## config.mk

```make
export PLATFORM = ihp-sg13g2
export DESIGN_NAME = muntjac_fpu_round_pack
export DESIGN_NICKNAME = d
export VERILOG_FILES = /design/src/rtl/muntjac_fpu_pkg.sv /design/src/rtl/muntjac_fpu_right_shift.sv /design/src/rtl/muntjac_fpu_round_pack.sv
export SDC_FILE = /design/constraint.sdc
export NUM_CORES = 1
export LEC_CHECK = 0
export BUFFER_PORTS_ARGS = -buffer_cell sg13g2_buf_2
export CAP_MARGIN = 25
export CORE_UTILIZATION = 40
export DETAILED_ROUTE_END_ITERATION = 8
export PLACE_DENSITY = 0.7
export SLEW_MARGIN = 25
export SYNTH_ARGS = -nofsm -noshare
export SYNTH_HDL_FRONTEND = slang
export SYNTH_HIERARCHICAL = 1
export SYNTH_SLANG_ARGS = --single-unit
```

## constraint.sdc

```tcl
create_clock -name clk_i -period 2.4 [get_ports clk_i]
set_input_delay 0.12 -clock clk_i [delete_from_list [all_inputs] [get_ports clk_i]]
set_output_delay 0.12 -clock clk_i [all_outputs]
set_load 0.02 [all_outputs]
```

## src/rtl/muntjac_fpu_pkg.sv

```systemverilog
// Shared FPU types: rounding modes, accrued exception flags and the
// round-increment decision used by the rounding stage.
package muntjac_fpu_pkg;

    // RISC-V frm encoding.
    typedef enum logic [2:0] {
        RNE = 3'b000,
        RTZ = 3'b001,
        RDN = 3'b010,
        RUP = 3'b011,
        RMM = 3'b100
    } rounding_mode_e;

    // Ordered as the fflags CSR: {NV, DZ, OF, UF, NX}.
    typedef struct packed {
        logic invalid_operation;
        logic divide_by_zero;
        logic overflow;
        logic underflow;
        logic inexact;
    } exception_flags_t;

    // Decide whether the kept magnitude must be bumped by one LSB, given
    // the guard and sticky bits below it.
    function automatic logic round_increment(
        input rounding_mode_e mode,
        input logic           sign,
        input logic           lsb,
        input logic           guard,
        input logic           sticky
    );
        logic inc;
        case (mode)
            RNE:     inc = guard & (sticky | lsb);
            RTZ:     inc = 1'b0;
            RDN:     inc = sign & (guard | sticky);
            RUP:     inc = ~sign & (guard | sticky);
            RMM:     inc = guard;
            default: inc = 1'b0;
        endcase
        return inc;
    endfunction

endpackage

```

## src/rtl/muntjac_fpu_right_shift.sv

```systemverilog
// Logical right shifter that also reports whether any set bit fell off
// the bottom. Shift amounts of Width or more yield zero.
module muntjac_fpu_right_shift #(
    parameter int unsigned Width      = 25,
    parameter int unsigned ShAmtWidth = $clog2(Width + 1)
) (
    input  logic [Width-1:0]      data_i,
    input  logic [ShAmtWidth-1:0] shamt_i,
    output logic [Width-1:0]      data_o,
    output logic                  sticky_o
);

    logic [Width-1:0] lost_mask;

    // Shift and OR together every bit that the shift discards.
    always_comb begin
        data_o    = data_i >> shamt_i;
        lost_mask = ~({Width{1'b1}} << shamt_i);
        sticky_o  = |(data_i & lost_mask);
    end

endmodule

```

## src/rtl/muntjac_fpu_round_pack.sv

```systemverilog
// Two-stage round-and-pack: stage 1 denormalises tiny values, stage 2
// rounds, detects overflow, applies specials and packs an IEEE word.
module muntjac_fpu_round_pack
    import muntjac_fpu_pkg::*;
#(
    parameter int unsigned ExpWidth   = 8,
    parameter int unsigned SigWidth   = 23,
    parameter int unsigned InExpWidth = 10
) (
    input  logic                         clk_i,
    input  logic                         rst_ni,
    input  logic                         req_valid_i,
    output logic                         req_ready_o,
    input  rounding_mode_e               req_rounding_mode_i,
    input  logic                         req_invalid_operation_i,
    input  logic                         req_sign_i,
    input  logic signed [InExpWidth-1:0] req_exponent_i,
    input  logic [SigWidth+1:0]          req_significand_i,
    input  logic                         req_is_zero_i,
    input  logic                         req_is_inf_i,
    input  logic                         req_is_nan_i,
    output logic                         resp_valid_o,
    input  logic                         resp_ready_i,
    output logic [ExpWidth+SigWidth:0]   resp_value_o,
    output exception_flags_t             resp_flags_o
);

    localparam int unsigned ShWidth    = SigWidth + 2;
    localparam int unsigned ShAmtWidth = $clog2(ShWidth + 1);
    localparam logic [InExpWidth:0] Bias   = (InExpWidth+1)'(2 ** (ExpWidth - 1) - 1);
    localparam logic [InExpWidth:0] MaxExp = (InExpWidth+1)'(2 ** ExpWidth - 1);
    localparam logic [InExpWidth:0] ShSat  = (InExpWidth+1)'(ShWidth);

    // Handshake
    logic v1_q, v1_d, v2_q, v2_d;
    logic stage1_ready, stage2_ready, s1_advance, s2_advance;

    // Stage 1 combinational
    logic [InExpWidth:0]   biased_exp, shift_dist;
    logic                  is_denorm;
    logic [ShAmtWidth-1:0] shamt;
    logic [ShWidth-1:0]    shifted;
    logic                  shifted_sticky;

    // Stage 1 registers
    logic                s1_sign_q, s1_sign_d;
    logic [InExpWidth:0] s1_exp_q, s1_exp_d;
    logic [SigWidth:0]   s1_mant_q, s1_mant_d;
    logic                s1_guard_q, s1_guard_d;
    logic                s1_sticky_q, s1_sticky_d;
    logic                s1_tiny_q, s1_tiny_d;
    rounding_mode_e      s1_mode_q, s1_mode_d;
    logic                s1_zero_q, s1_zero_d;
    logic                s1_inf_q, s1_inf_d;
    logic                s1_nan_q, s1_nan_d;
    logic                s1_nv_q, s1_nv_d;

    // Stage 2 combinational
    logic                round_up, overflow, inexact, ovf_to_inf;
    logic [SigWidth+1:0] rounded_sum;
    logic [InExpWidth:0] rounded_exp;

    // Stage 2 registers
    logic [ExpWidth+SigWidth:0] value_q, value_d;
    exception_flags_t           flags_q, flags_d;

    assign stage2_ready = ~v2_q | resp_ready_i;
    assign stage1_ready = ~v1_q | stage2_ready;
    assign req_ready_o  = stage1_ready;
    assign s1_advance   = req_valid_i & stage1_ready;
    assign s2_advance   = v1_q & stage2_ready;
    assign resp_valid_o = v2_q;
    assign resp_value_o = value_q;
    assign resp_flags_o = flags_q;

    // Valid bits move forward whenever the downstream slot is free.
    always_comb begin
        v1_d = stage1_ready ? req_valid_i : v1_q;
        v2_d = stage2_ready ? v1_q : v2_q;
    end

    // Bias the exponent and work out how far a tiny value must shift.
    always_comb begin
        biased_exp = {req_exponent_i[InExpWidth-1], req_exponent_i} + Bias;
        is_denorm  = biased_exp[InExpWidth] | (biased_exp == '0);
        shift_dist = (InExpWidth+1)'(1) - biased_exp;
        shamt      = (shift_dist > ShSat) ? ShAmtWidth'(ShWidth)
                                          : shift_dist[ShAmtWidth-1:0];
    end

    muntjac_fpu_right_shift #(
        .Width      (ShWidth),
        .ShAmtWidth (ShAmtWidth)
    ) u_denorm_shift (
        .data_i   ({1'b1, req_significand_i[SigWidth+1:1]}),
        .shamt_i  (shamt),
        .data_o   (shifted),
        .sticky_o (shifted_sticky)
    );

    // Stage 1 capture; tiny is decided here since it needs the unshifted bits.
    always_comb begin
        s1_sign_d   = s1_sign_q;
        s1_exp_d    = s1_exp_q;
        s1_mant_d   = s1_mant_q;
        s1_guard_d  = s1_guard_q;
        s1_sticky_d = s1_sticky_q;
        s1_tiny_d   = s1_tiny_q;
        s1_mode_d   = s1_mode_q;
        s1_zero_d   = s1_zero_q;
        s1_inf_d    = s1_inf_q;
        s1_nan_d    = s1_nan_q;
        s1_nv_d     = s1_nv_q;
        if (s1_advance) begin
            s1_sign_d = req_sign_i;
            s1_mode_d = req_rounding_mode_i;
            s1_zero_d = req_is_zero_i;
            s1_inf_d  = req_is_inf_i;
            s1_nan_d  = req_is_nan_i;
            s1_nv_d   = req_invalid_operation_i;
            if (is_denorm) begin
                s1_exp_d    = '0;
                s1_mant_d   = shifted[ShWidth-1:1];
                s1_guard_d  = shifted[0];
                s1_sticky_d = req_significand_i[0] | shifted_sticky;
            end else begin
                s1_exp_d    = biased_exp;
                s1_mant_d   = {1'b1, req_significand_i[SigWidth+1:2]};
                s1_guard_d  = req_significand_i[1];
                s1_sticky_d = req_significand_i[0];
            end
            // Just below the normal range, unbounded rounding may still carry
            // up to the smallest normal, which is then not tiny.
            s1_tiny_d = is_denorm &
                        ~((biased_exp == '0) &
                          (&req_significand_i[SigWidth+1:2]) &
                          round_increment(req_rounding_mode_i, req_sign_i,
                                          req_significand_i[2],
                                          req_significand_i[1],
                                          req_significand_i[0]));
        end
    end

    // Round, detect overflow, and pack the final word with its flags.
    always_comb begin
        round_up    = round_increment(s1_mode_q, s1_sign_q, s1_mant_q[0],
                                      s1_guard_q, s1_sticky_q);
        rounded_sum = {1'b0, s1_mant_q} + (SigWidth+2)'(round_up);
        rounded_exp = s1_exp_q + (InExpWidth+1)'(rounded_sum[SigWidth+1] |
                      ((s1_exp_q == '0) & rounded_sum[SigWidth]));
        overflow    = rounded_exp >= MaxExp;
        inexact     = s1_guard_q | s1_sticky_q;
        ovf_to_inf  = (s1_mode_q == RNE) | (s1_mode_q == RMM) |
                      ((s1_mode_q == RUP) & ~s1_sign_q) |
                      ((s1_mode_q == RDN) & s1_sign_q);
        value_d = value_q;
        flags_d = flags_q;
        if (s2_advance) begin
            flags_d = '0;
            flags_d.invalid_operation = s1_nv_q;
            if (s1_nan_q) begin
                value_d = {1'b0, {ExpWidth{1'b1}}, 1'b1, {(SigWidth-1){1'b0}}};
            end else if (s1_inf_q) begin
                value_d = {s1_sign_q, {ExpWidth{1'b1}}, {SigWidth{1'b0}}};
            end else if (s1_zero_q) begin
                value_d = {s1_sign_q, {(ExpWidth+SigWidth){1'b0}}};
            end else if (overflow) begin
                flags_d.overflow = 1'b1;
                flags_d.inexact  = 1'b1;
                value_d = ovf_to_inf
                        ? {s1_sign_q, {ExpWidth{1'b1}}, {SigWidth{1'b0}}}
                        : {s1_sign_q, {(ExpWidth-1){1'b1}}, 1'b0, {SigWidth{1'b1}}};
            end else begin
                flags_d.inexact   = inexact;
                flags_d.underflow = s1_tiny_q & inexact;
                value_d = {s1_sign_q, rounded_exp[ExpWidth-1:0],
                           rounded_sum[SigWidth-1:0]};
            end
        end
    end

    // Pipeline state; everything clears on reset so nothing in flight survives.
    always_ff @(posedge clk_i or negedge rst_ni) begin
        if (!rst_ni) begin
            v1_q        <= 1'b0;
            v2_q        <= 1'b0;
            s1_sign_q   <= 1'b0;
            s1_exp_q    <= '0;
            s1_mant_q   <= '0;
            s1_guard_q  <= 1'b0;
            s1_sticky_q <= 1'b0;
            s1_tiny_q   <= 1'b0;
            s1_mode_q   <= RNE;
            s1_zero_q   <= 1'b0;
            s1_inf_q    <= 1'b0;
            s1_nan_q    <= 1'b0;
            s1_nv_q     <= 1'b0;
            value_q     <= '0;
            flags_q     <= '0;
        end else begin
            v1_q        <= v1_d;
            v2_q        <= v2_d;
            s1_sign_q   <= s1_sign_d;
            s1_exp_q    <= s1_exp_d;
            s1_mant_q   <= s1_mant_d;
            s1_guard_q  <= s1_guard_d;
            s1_sticky_q <= s1_sticky_d;
            s1_tiny_q   <= s1_tiny_d;
            s1_mode_q   <= s1_mode_d;
            s1_zero_q   <= s1_zero_d;
            s1_inf_q    <= s1_inf_d;
            s1_nan_q    <= s1_nan_d;
            s1_nv_q     <= s1_nv_d;
            value_q     <= value_d;
            flags_q     <= flags_d;
        end
    end

endmodule

```

==> out/qor.csv, run 1 <==
stage;metric;value;unit
outcome;status;finished with violations;
outcome;violations;fanout limit;
clock_tree;htreeDepth;4;
route;wl_per_cell;27.30;um
setup_path;critical_path_class;register to register;
timing;skew;0.005805;ns
power;ir_worst_vdd;7414;uV
route;drtIter0Drc;385;
timing;layout_min_cycle_time;1.951;ns
synthesis;synth_top_area_cell;dfrbpq_1;
clock_tree;cts_tree;built;
placement;gp_congestion;0.5277;
timing;rsz0062_at_grt;no;
clock_tree;cts_made_buffers;17;
finish;syn_to_final_growth;15.81;%
clock_tree;clock_latency;0.30;ns
placement;place_area;12120;um2
route;ant_nets;0;
synthesis;netlist_area;11230;um2
placement;portBuffers;84;
timing;maxSlewHeadroom;79.90;%
die;die_h;202.6;um
setup_path;cp-end-kind;register;
synthesis;synth_cells;751;
clock_tree;path_clk_slew;0.03;ns
synthesis;ys_types;36;
clock_tree;cts.sinks;83;
route;wirelength;24.54;mm
placement;dp_hpwl;19.60;mm
finish;fin_area;13010;um2
die;die_area;41040;um2
route;metal4_length;760;um
min_path;hp-start;req_significand_i[0];
route;highest_layer;Metal4;
timing;final.period_utilization;81.27;%
synthesis;synthFlopType;dfrbpq_1;
timing;setup_viol;0;
synthesis;postSynthAreaPerCell;14.96;um2
setup_path;startpoint_type;register;
synthesis;synth_top_area_share;36.20;%
timing;tightest_slew;0.5039;ns
grt;antenna_found_initial;0;
synthesis;synth.most_common_cell;dfrbpq_1;
min_path;hold_end;s1_sticky_q;
die;initial_core_util;41.37;%
die;design.core.area;27150;um2
route;routed_via_density;6.474;
clock_tree;cts_setup_buffers;0;
power;p_leak;948.0;nW
setup_path;cp_max_fo;8;
synthesis;postSynthRegisterBits;83;
grt;grt_start_max_net_pins;17;
die;die_width;202.6;um
synthesis;synthTopCellsByCount;dfrbpq_1, a21oi_1, mux2_1, o21ai_1, nand2_1;
setup_path;r2r_cells;9;
grt;overflow;0;
run;cap_viol_max_count;0;
synthesis;synthTopCellsByArea;dfrbpq_1, mux2_1, a21oi_1;
min_path;whs_path_depth;3;
timing;drv_fanout;1;
die;rows;43;
timing;finalHoldViolations;0;
finish;nNetsFinal;935;
timing;drv_slew;0;
route;drc;0;
setup_path;r2r_start;s1_mant_q[7];
grt;grt_pass1_vias;6021;
grt;grt_pass1_wl;38.79;mm
die;taps;0;
clock_tree;clk_path_buf_depth;2;
setup_path;timing.rr.end;resp_value_o[12];
setup_path;arrival;2.13;ns
synthesis;ys_seq_area_share;36.20;%
grt;track_usage;8.052;%
finish;antenna_cells;0;
setup_path;cp_data_required_time;2.58;ns
setup_path;reg2reg_slack;0.45;ns
finish;drive_gt1_share;13.01;%
route;firstDrtPassIters;5;
route;vias;5820;
synthesis;yosys_warnings;4;
route;routedLengthmetal2;11.75;mm
clock_tree;cts_root_buf;buf_8;
power;power_density;329.4;nW/um2
route;wl_metal3;12.03;mm
min_path;holdCritPathClass;input pin to register;
timing;finalSetupTns;0;ns
timing;fmax;512.7;MHz
die;io_pins;86;
-- final cells by class --
class,count,area (um2)
tie cells,6,43.55
clock buffers,17,749.3
multi-input cells,593,6496
clock inverters,13,70.76
fillers,1651,14140
flip-flops and latches,83,4066
inverters,17,94.35
repair buffers,170,1490
-- cell families after synthesis --
kind of cell	synth area share [%]
AOI/OAI and AO/OA	17.41
other	0.1292
buffers and inverters	5.847
and+or+nand+nor	23.15
muxes	12.87
xor gates and xnor gates	4.394
DFF	36.20
-- metal layers --
layer	GRT usage [%]	vias to the layer above
Metal1	-	3019
Metal2	18.70	2673
Metal3	13.90	128
Metal4	0.08631	0
Metal5	0	-
-- cell usage in the layout, fill, tap and decap left out, drive strengths merged, types with 5 or more instances in the layout --
master	count
xnor2	9
buf	183
nand4	26
nor4	6
a21oi	78
or2	12
nand2	63
dfrbpq	83
xor2	25
mux4	7
and2	15
inv	30
a221oi	9
nor2b	32
tiehi	5
nand3	25
nor3	23
o21ai	65
nand2b	18
nor2	54
mux2	65
a22oi	10
a21o	33
-- worst max-delay path by stage --
stage	slack, ns	cells after the start	start	endpoint
detailed placement	0.18	18	req_exponent_i[0]	s1_mant_q[11]
global placement	0.23	18	req_exponent_i[0]	s1_sticky_q
finish	0.45	9	s1_mant_q[7]	resp_value_o[12]
CTS	0.47	9	s1_mant_q[7]	resp_value_o[12]
global route	0.15	15	req_exponent_i[1]	s1_mant_q[2]
floorplan	0.46	17	req_exponent_i[0]	s1_mant_q[0]
-- state kept, by name, summed over array words and instances, names as in the netlist, 3 cells and up --
register and flops:
resp_value_o 32, s1_mant_q 24, s1_exp_q 10, resp_flags_o 4
s1_mode_q 3
-- report_power, final --
part           switching (W)  internal [W]
sequential          0.000101       0.00209
combinational       0.000368      0.000272
clock               0.000442       0.00101
total               0.000910       0.00337
-- worst max-delay path: stages, from the launching register on --
cell      delay [ns]
dfrbpq_1        0.23
nand4_1         0.23
nor4_2          0.31
nand4_1         0.19
o21ai_1         0.15
o21ai_1         0.21
buf_4           0.15
buf_1           0.14
a21oi_1         0.11
a21o_1          0.09
-- metrics by stage --
stage	hold WS, ns	setup WS [ns]	total power (W)	util [%]	instances
6_report	0.01928	0.4494	0.004285	47.92	899
5_1_grt	0.003492	0.1511	0.004447	47.92	899
4_1_cts	0.007104	0.4682	0.004309	47.92	899
3_5_place_dp	0.2792	0.1784	0.002839	44.65	865
3_3_place_gp	0.2705	0.2342	0.002828	44.65	865
2_1_floorplan	0.2168	0.4617	0.002590	-	755
-- what timing repair did --
| action | in CTS | in global routing |
|---|---|---|
| hold buffers | 4 | 0 |
| endpoints found under the hold margin | 4 | 0 |
| gates resized for setup | 0 | 0 |
(Power assumes the default switching activity.)
==> run 2, diff against run 1 <==
Clock period 2.4 ns to 1.8 ns, I/O delays scaled along.
==> run 2 against run 1 <==
  * The flow still finishes with violations (fanout limit)
  * Final cell count rose by 11%
  * Largest power group unchanged
  * Cell area rose by 7.3%
  * Sequential cell count did not move
==> out/qor.csv, run 2 (synthesis results as in run 1) <==
stage;metric;value;unit;change
outcome;status;finished with violations;;unchanged
outcome;violations;fanout limit;;unchanged
grt;grt_pass1_vias;6374;;was 6021
clock_tree;cts_tree;built;;unchanged
route;wirelength;25.39;mm;was 24.54 mm
grt;antenna_found_initial;0;;unchanged
clock_tree;htreeDepth;4;;unchanged
timing;fmax;589.1;MHz;
timing;setup_viol;0;;unchanged
placement;gp_congestion;0.5097;;was 0.5277
grt;grt_pass1_wl;40.35;mm;was 38.79 mm
finish;drive_gt1_share;15.19;%;was 13.01%
timing;finalSetupTns;0;ns;unchanged
die;die_area;41040;um2;unchanged
placement;portBuffers;84;;unchanged
setup_path;cp_data_required_time;1.97;ns;was 2.58 ns
timing;layout_min_cycle_time;1.698;ns;
power;power_density;413.5;nW/um2;was 329.4 nW/um2
power;p_sw_share;21.27;%;was 21.25%
min_path;holdCritPathClass;input pin to register;;unchanged
power;p_leak;904.2;nW;was 948.0 nW
power;ir_worst_vdd;22720;uV;was 7414 uV
route;vias;6171;;was 5820
setup_path;cp-end-kind;register;;unchanged
die;rows;43;;unchanged
min_path;hp-start;req_rounding_mode_i[1];;was req_significand_i[0]
timing;maxSlewHeadroom;85.15;%;was 79.90%
placement;pre_cts_slack;-0.1395;ns;was 0.1784 ns
timing;skew;0.01371;ns;was 0.005805 ns
clock_tree;clk_path_buf_depth;2;;unchanged
route;routed_via_density;6.208;;was 6.474
clock_tree;cts_root_buf;buf_8;;unchanged
finish;nFillCells;1603;;was 1651
finish;syn_to_final_growth;24.26;%;was 15.81%
route;ant_nets;0;;unchanged
timing;finalHoldViolations;0;;unchanged
setup_path;critPathSlowestCell;or4_1;;was nor4_2
finish;layout_commonest_cell;buf_1;;was buf_2
finish;antenna_cells;0;;unchanged
clock_tree;path_clk_slew;0.03;ns;about the same
placement;dp_cells;940;;was 865
run;cap_viol_max_count;0;;unchanged
clock_tree;cts.sinks;83;;unchanged
finish;stdcell_count;994;;was 899
setup_path;r2r_start;s1_mant_q[6];;was s1_mant_q[7]
timing;drv_slew;0;;unchanged
power;power.combinational.fraction;15.9;%;was 14.9%
die;initial_core_util;41.37;%;unchanged
setup_path;arrival;1.87;ns;was 2.13 ns
grt;track_usage;8.344;%;was 8.052%
placement;dp_hpwl;20.35;mm;was 19.60 mm
timing;tightest_slew;0.3723;ns;was 0.5039 ns
clock_tree;clock_latency;0.30;ns;about the same
setup_path;crit_top_cell;buf_1;;
die;design.core.area;27150;um2;unchanged
setup_path;slowest_delay;0.18;ns;was 0.31 ns
setup_path;crit_start;req_exponent_i[2];;was s1_mant_q[7]
die;die_h;202.6;um;unchanged
route;wl_per_cell;25.54;um;was 27.30 um
timing;drv_fanout;1;;unchanged
power;p_switching;0.001227;W;was 0.0009105 W
setup_path;startpoint_type;input pin;;was register
setup_path;critical_path_class;input pin to register;;was register to register
grt;overflow;0;;unchanged
power;power_frac_seq;50.5;%;was 51.1%
grt;grt_start_max_net_pins;17;;unchanged
timing;final.period_utilization;94.31;%;
clock_tree;cts_made_buffers;17;;unchanged
setup_path;cp_max_fo;4;;was 8
route;firstDrtPassIters;4;;was 5
finish;nNetsFinal;1030;;was 935
finish;layout_common_cells;buf_1, buf_2, dfrbpq_1;;was buf_2, dfrbpq_1, a21oi_1
route;drc;0;;unchanged
route;drtIter0Drc;378;;was 385
power;intPower;0.004544;W;was 0.003374 W
die;die_width;202.6;um;unchanged
finish;largest_reg_flops;32;;unchanged
setup_path;crit_chain;buf_2 > a21oi_2 > buf_1 > buf_1 > buf_1 > buf_1 > buf_1 > buf_1 > buf_1 > buf_1 > xor2_1 > nand2b_1 > inv_1 > buf_2 > o21ai_1 > a221oi_1 > a21oi_1 > or4_1 > a21oi_1 > o21ai_1;;was nand4_1 > nor4_2 > nand4_1 > o21ai_1 > o21ai_1 > buf_4 > buf_1 > a21oi_1 > a21o_1
die;io_pins;86;;unchanged
die;taps;0;;unchanged
power;clkPwrFrac;33.6;%;was 34.0%
timing;timing.final.ws_setup;0.1025;ns;was 0.4494 ns
==> run 2: cell types whose count changed in the layout (fill, tap and decap cells not counted), sizes merged <==
cell         change
buf             +90
dlygate4sd3      +5
==> run 2: layout make-up <==
| type | count | area (um2) | area share (%) |
|---|---|---|---|
| Multi-Input combinational cell | 593 | 6537 | 46.83 |
| Clock buffer | 17 | 749.3 | 5.369 |
| Tie cell | 6 | 43.55 | 0.3120 |
| Timing Repair Buffer | 265 | 2397 | 17.17 |
| Clock inverter | 13 | 70.76 | 0.5070 |
| Inverter | 17 | 94.35 | 0.6759 |
| Sequential cell | 83 | 4066 | 29.13 |
==> run 2: what timing repair did <==
item                                    4_1_cts  5_1_grt
hold buffers                                  9        0
setup buffers                                 0       15
endpoints found under the setup margin        0       21
endpoints found under the hold margin         9        0
gates resized for setup                       0        7
==> run 2: metal layers <==
metal	up-vias	GRT usage, %	wire length, um
Metal4	0	0.03237	789
Metal5	-	0	0
Metal1	3214	-	-
Metal2	2842	19.51	12380
Metal3	115	14.35	12210
==> run 2: power by group through the flow <==
stage,registers (W),clock network (W),logic (W)
global route,0.00294,0.00205,0.00102
detailed placement,0.00294,0,0.000892
global placement,0.00293,0,0.000880
CTS,0.00292,0.00197,0.000910
finish,0.00291,0.00194,0.000919
floorplan,0.00296,0,0.000498
==> run 2: worst paths after layout <==
| check | cells past startpoint | slack (ns) | to |
|---|---|---|---|
| min | 2 | 0.03 | s1_mode_q[1] |
| min in group asynchronous | 1 | 0.07 | s1_zero_q |
| max | 20 | 0.10 | s1_sticky_q |
| min reg2reg | 2 | 0.28 | resp_value_o[31] |
| max in group asynchronous | 3 | 1.24 | s1_tiny_q |
| max reg2reg | 9 | 0.16 | resp_value_o[2] |
==> run 2: stage by stage <==
step	utilization, %	instance area, um2	hold slack [ns]	power, W
after floorplan	-	11290	0.1868	0.003456
after global placement	47.25	12830	0.2578	0.003811
after detailed placement	47.25	12830	0.2610	0.003829
after CTS	50.82	13800	0.01898	0.005801
after global routing	51.41	13960	0.02574	0.006006
final	51.41	13960	0.03040	0.005772
==> run 2: critical path, delay by kind of cell <==
family / cells / cell delay, ns
xor gates and xnor gates: 1 / 0.10
buffers and inverters: 11 / 0.85
and+or+nand+nor: 2 / 0.30
AOI/OAI and AO/OA: 6 / 0.53
==> run 3, diff against run 2 <==
Settings changed: CORE_MARGIN set to 20.
==> run 3 against run 2 <==
  * The flow still finishes with violations (fanout limit)
  * Worst hold slack got worse by 0.012 ns
  * Power rose by 0.23%
  * First-iteration DRC count fell by 19%
  * Register-to-register slack barely moved
  * Cell area fell by 0.21%
  * Maximum frequency rose by 0.43%
  * Sequential power barely moved
  * Via count fell by 1.2%
  * Global-route usage fell by 0.27 points
  * Combinational power rose by 1%
  * Sequential share of layout area rose by 0.061 points
  * Sequential cell count did not move
==> out/qor.csv, run 3 (synthesis results as in run 1) <==
stage;metric;value;unit;change
outcome;status;finished with violations;;unchanged
outcome;violations;fanout limit;;unchanged
setup_path;crit_top_cell;mux2_1;;was buf_1
clock_tree;cts.sinks;83;;unchanged
clock_tree;path_clk_slew;0.03;ns;about the same
route;routed_via_density;6.180;;was 6.208
die;taps;0;;unchanged
finish;layout_commonest_cell;buf_1;;unchanged
finish;drive_gt1_share;15.20;%;was 15.19%
setup_path;critical_path_class;input pin to register;;unchanged
die;die_h;207.6;um;was 202.6 um
min_path;holdCritPathClass;input pin to register;;unchanged
setup_path;cp_max_fo;6;;was 4
grt;overflow;0;;unchanged
grt;grt_pass1_wl;39.98;mm;was 40.35 mm
finish;layout_common_cells;buf_1, buf_2, dfrbpq_1;;unchanged
timing;setup_viol;0;;unchanged
setup_path;critPathSlowestCell;mux2_1;;was or4_1
setup_path;timing.rr.end;resp_value_o[0];;was resp_value_o[2]
timing;skew;0.01399;ns;was 0.01371 ns
timing;finalHoldViolations;0;;unchanged
finish;nFillCells;1626;;was 1603
setup_path;crit_end;s1_mant_q[5];;was s1_sticky_q
clock_tree;cts_root_buf;buf_8;;unchanged
placement;dp_hpwl;20.82;mm;was 20.35 mm
timing;final.period_utilization;93.90;%;was 94.31%
timing;fmax;591.6;MHz;was 589.1 MHz
setup_path;reg2reg_slack;0.16;ns;about the same
setup_path;critPathBufInv;4;;was 11
die;io_pins;86;;unchanged
route;vias;6100;;was 6171
timing;drv_fanout;1;;unchanged
power;power_density;415.3;nW/um2;was 413.5 nW/um2
timing;drv_slew;0;;unchanged
power;p_leak;899.4;nW;was 904.2 nW
setup_path;r2r_start;s1_mant_q[4];;was s1_mant_q[6]
die;die_width;207.6;um;was 202.6 um
clock_tree;htreeDepth;4;;unchanged
placement;dp_cells;944;;was 940
timing;finalSetupTns;0;ns;unchanged
die;design.core.area;27150;um2;unchanged
grt;antenna_found_initial;0;;unchanged
grt;track_usage;8.070;%;was 8.344%
clock_tree;clk_path_buf_depth;2;;unchanged
finish;stdcell_count;987;;was 994
die;initial_core_util;41.37;%;unchanged
route;firstDrtPassIters;4;;unchanged
finish;antenna_cells;0;;unchanged
timing;tightest_slew;0.4279;ns;was 0.3723 ns
die;rows;43;;unchanged
setup_path;r2r_cells;9;;unchanged
finish;nNetsFinal;1023;;was 1030
placement;gp_congestion;0.5178;;was 0.5097
setup_path;startpoint_type;input pin;;unchanged
setup_path;crit_start;req_exponent_i[1];;was req_exponent_i[2]
setup_path;cp-end-kind;register;;unchanged
run;cap_viol_max_count;0;;unchanged
timing;hold_ws;0.01887;ns;was 0.03040 ns
route;wirelength;25.83;mm;was 25.39 mm
grt;grt_pass1_vias;6252;;was 6374
clock_tree;cts_tree;built;;unchanged
setup_path;cp_num_cells;17;;was 20
route;drtIter0Drc;307;;was 378
route;ant_nets;0;;unchanged
clock_tree;clock_latency;0.31;ns;was 0.30 ns
power;ir_worst_vdd;9064;uV;was 22720 uV
die;die_area;43090;um2;was 41040 um2
setup_path;slowest_delay;0.17;ns;was 0.18 ns
finish;largest_reg_flops;32;;unchanged
setup_path;crit_chain;buf_2 > a21oi_2 > nor2b_2 > nand3_1 > o21ai_1 > nand3_1 > buf_4 > nor2_2 > buf_4 > mux2_1 > buf_1 > mux2_1 > mux2_1 > a22oi_1 > nand2_1 > a21oi_1 > o21ai_1;;was buf_2 > a21oi_2 > buf_1 > buf_1 > buf_1 > buf_1 > buf_1 > buf_1 > buf_1 > buf_1 > xor2_1 > nand2b_1 > inv_1 > buf_2 > o21ai_1 > a221oi_1 > a21oi_1 > or4_1 > a21oi_1 > o21ai_1
finish;multiInputGateArea;6537;um2;unchanged
route;drc;0;;unchanged
grt;grt_start_max_net_pins;17;;unchanged
timing;rsz0062_at_grt;yes;;
finish;syn_to_final_growth;24.00;%;was 24.26%
setup_path;crit_family;simple AND/OR/NAND/NOR gates;;was buffers and inverters
timing;layout_min_cycle_time;1.690;ns;was 1.698 ns
placement;portBuffers;84;;unchanged
route;wl_per_cell;26.17;um;was 25.54 um
timing;maxSlewHeadroom;82.94;%;was 85.15%
clock_tree;cts_made_buffers;17;;unchanged
setup_path;arrival;1.86;ns;was 1.87 ns
setup_path;cp_data_required_time;1.97;ns;about the same
finish;seqCellArea;4066;um2;unchanged
[run 3: layout make-up]
cell class / count / area share (%)
Multi-Input combinational cell: 593 / 46.93
Sequential cell: 83 / 29.19
Timing Repair Buffer: 258 / 17.00
Clock buffer: 17 / 5.380
Inverter: 17 / 0.6774
Clock inverter: 13 / 0.5080
Tie cell: 6 / 0.3126
[run 3: what timing repair did]
item                       CTS  global route
setup buffers                0             4
setup endpoints to repair    0            35
hold endpoints to repair     8             1
resized for setup            0             9
hold buffers                 8             1
[run 3: worst min path at each step]
| stage | cells after the start | start | end | slack, ns |
|---|---|---|---|---|
| floorplan | 0 | rst_ni | resp_flags_o[0] | 0.19 |
| global placement | 2 | req_valid_i | v1_q | 0.26 |
| detailed placement | 2 | req_valid_i | v1_q | 0.26 |
| CTS | 3 | resp_ready_i | resp_valid_o | 0.009 |
| global route | 1 | rst_ni | resp_value_o[30] | 0.01 |
| finish | 3 | resp_ready_i | resp_valid_o | 0.02 |
[run 3: routing by layer]
layer | global-route usage, % | wire length (um) | share of wire [%]
Metal5 | 0 | 13 | 0.050
Metal2 | 18.90 | 12550 | 49
Metal3 | 13.88 | 12610 | 49
Metal4 | 0 | 658 | 2.5
[run 3: report_power, final]
part	internal (W)	switching (W)	total, W
clock	0.00135	0.000590	0.00194
combinational	0.000415	0.000517	0.000931
sequential	0.00278	0.000127	0.00291
total	0.00455	0.00123	0.00579
[run 3: worst reg2reg max path, stage by stage, from the launching register on]
cell and delay [ns]:
dfrbpq_1 0.23, nand3_1 0.19, nor4_2 0.23, nand4_1 0.17, o21ai_1 0.15, o21ai_1 0.14
buf_1 0.09, buf_2 0.11, or3_1 0.17, nand3_1 0.04
[run 3: through the flow]
stage                     power [W]  setup WS (ns)  utilization [%]  cell area (um2)
after floorplan            0.003456       0.007692                -            11290
after global placement     0.003831        -0.1461            47.43            12880
after detailed placement   0.003844        -0.2438            47.43            12880
after CTS                  0.005807        0.06446            50.94            13830
after global routing       0.005998       -0.02726            51.30            13930
final                      0.005785         0.1097            51.30            13930
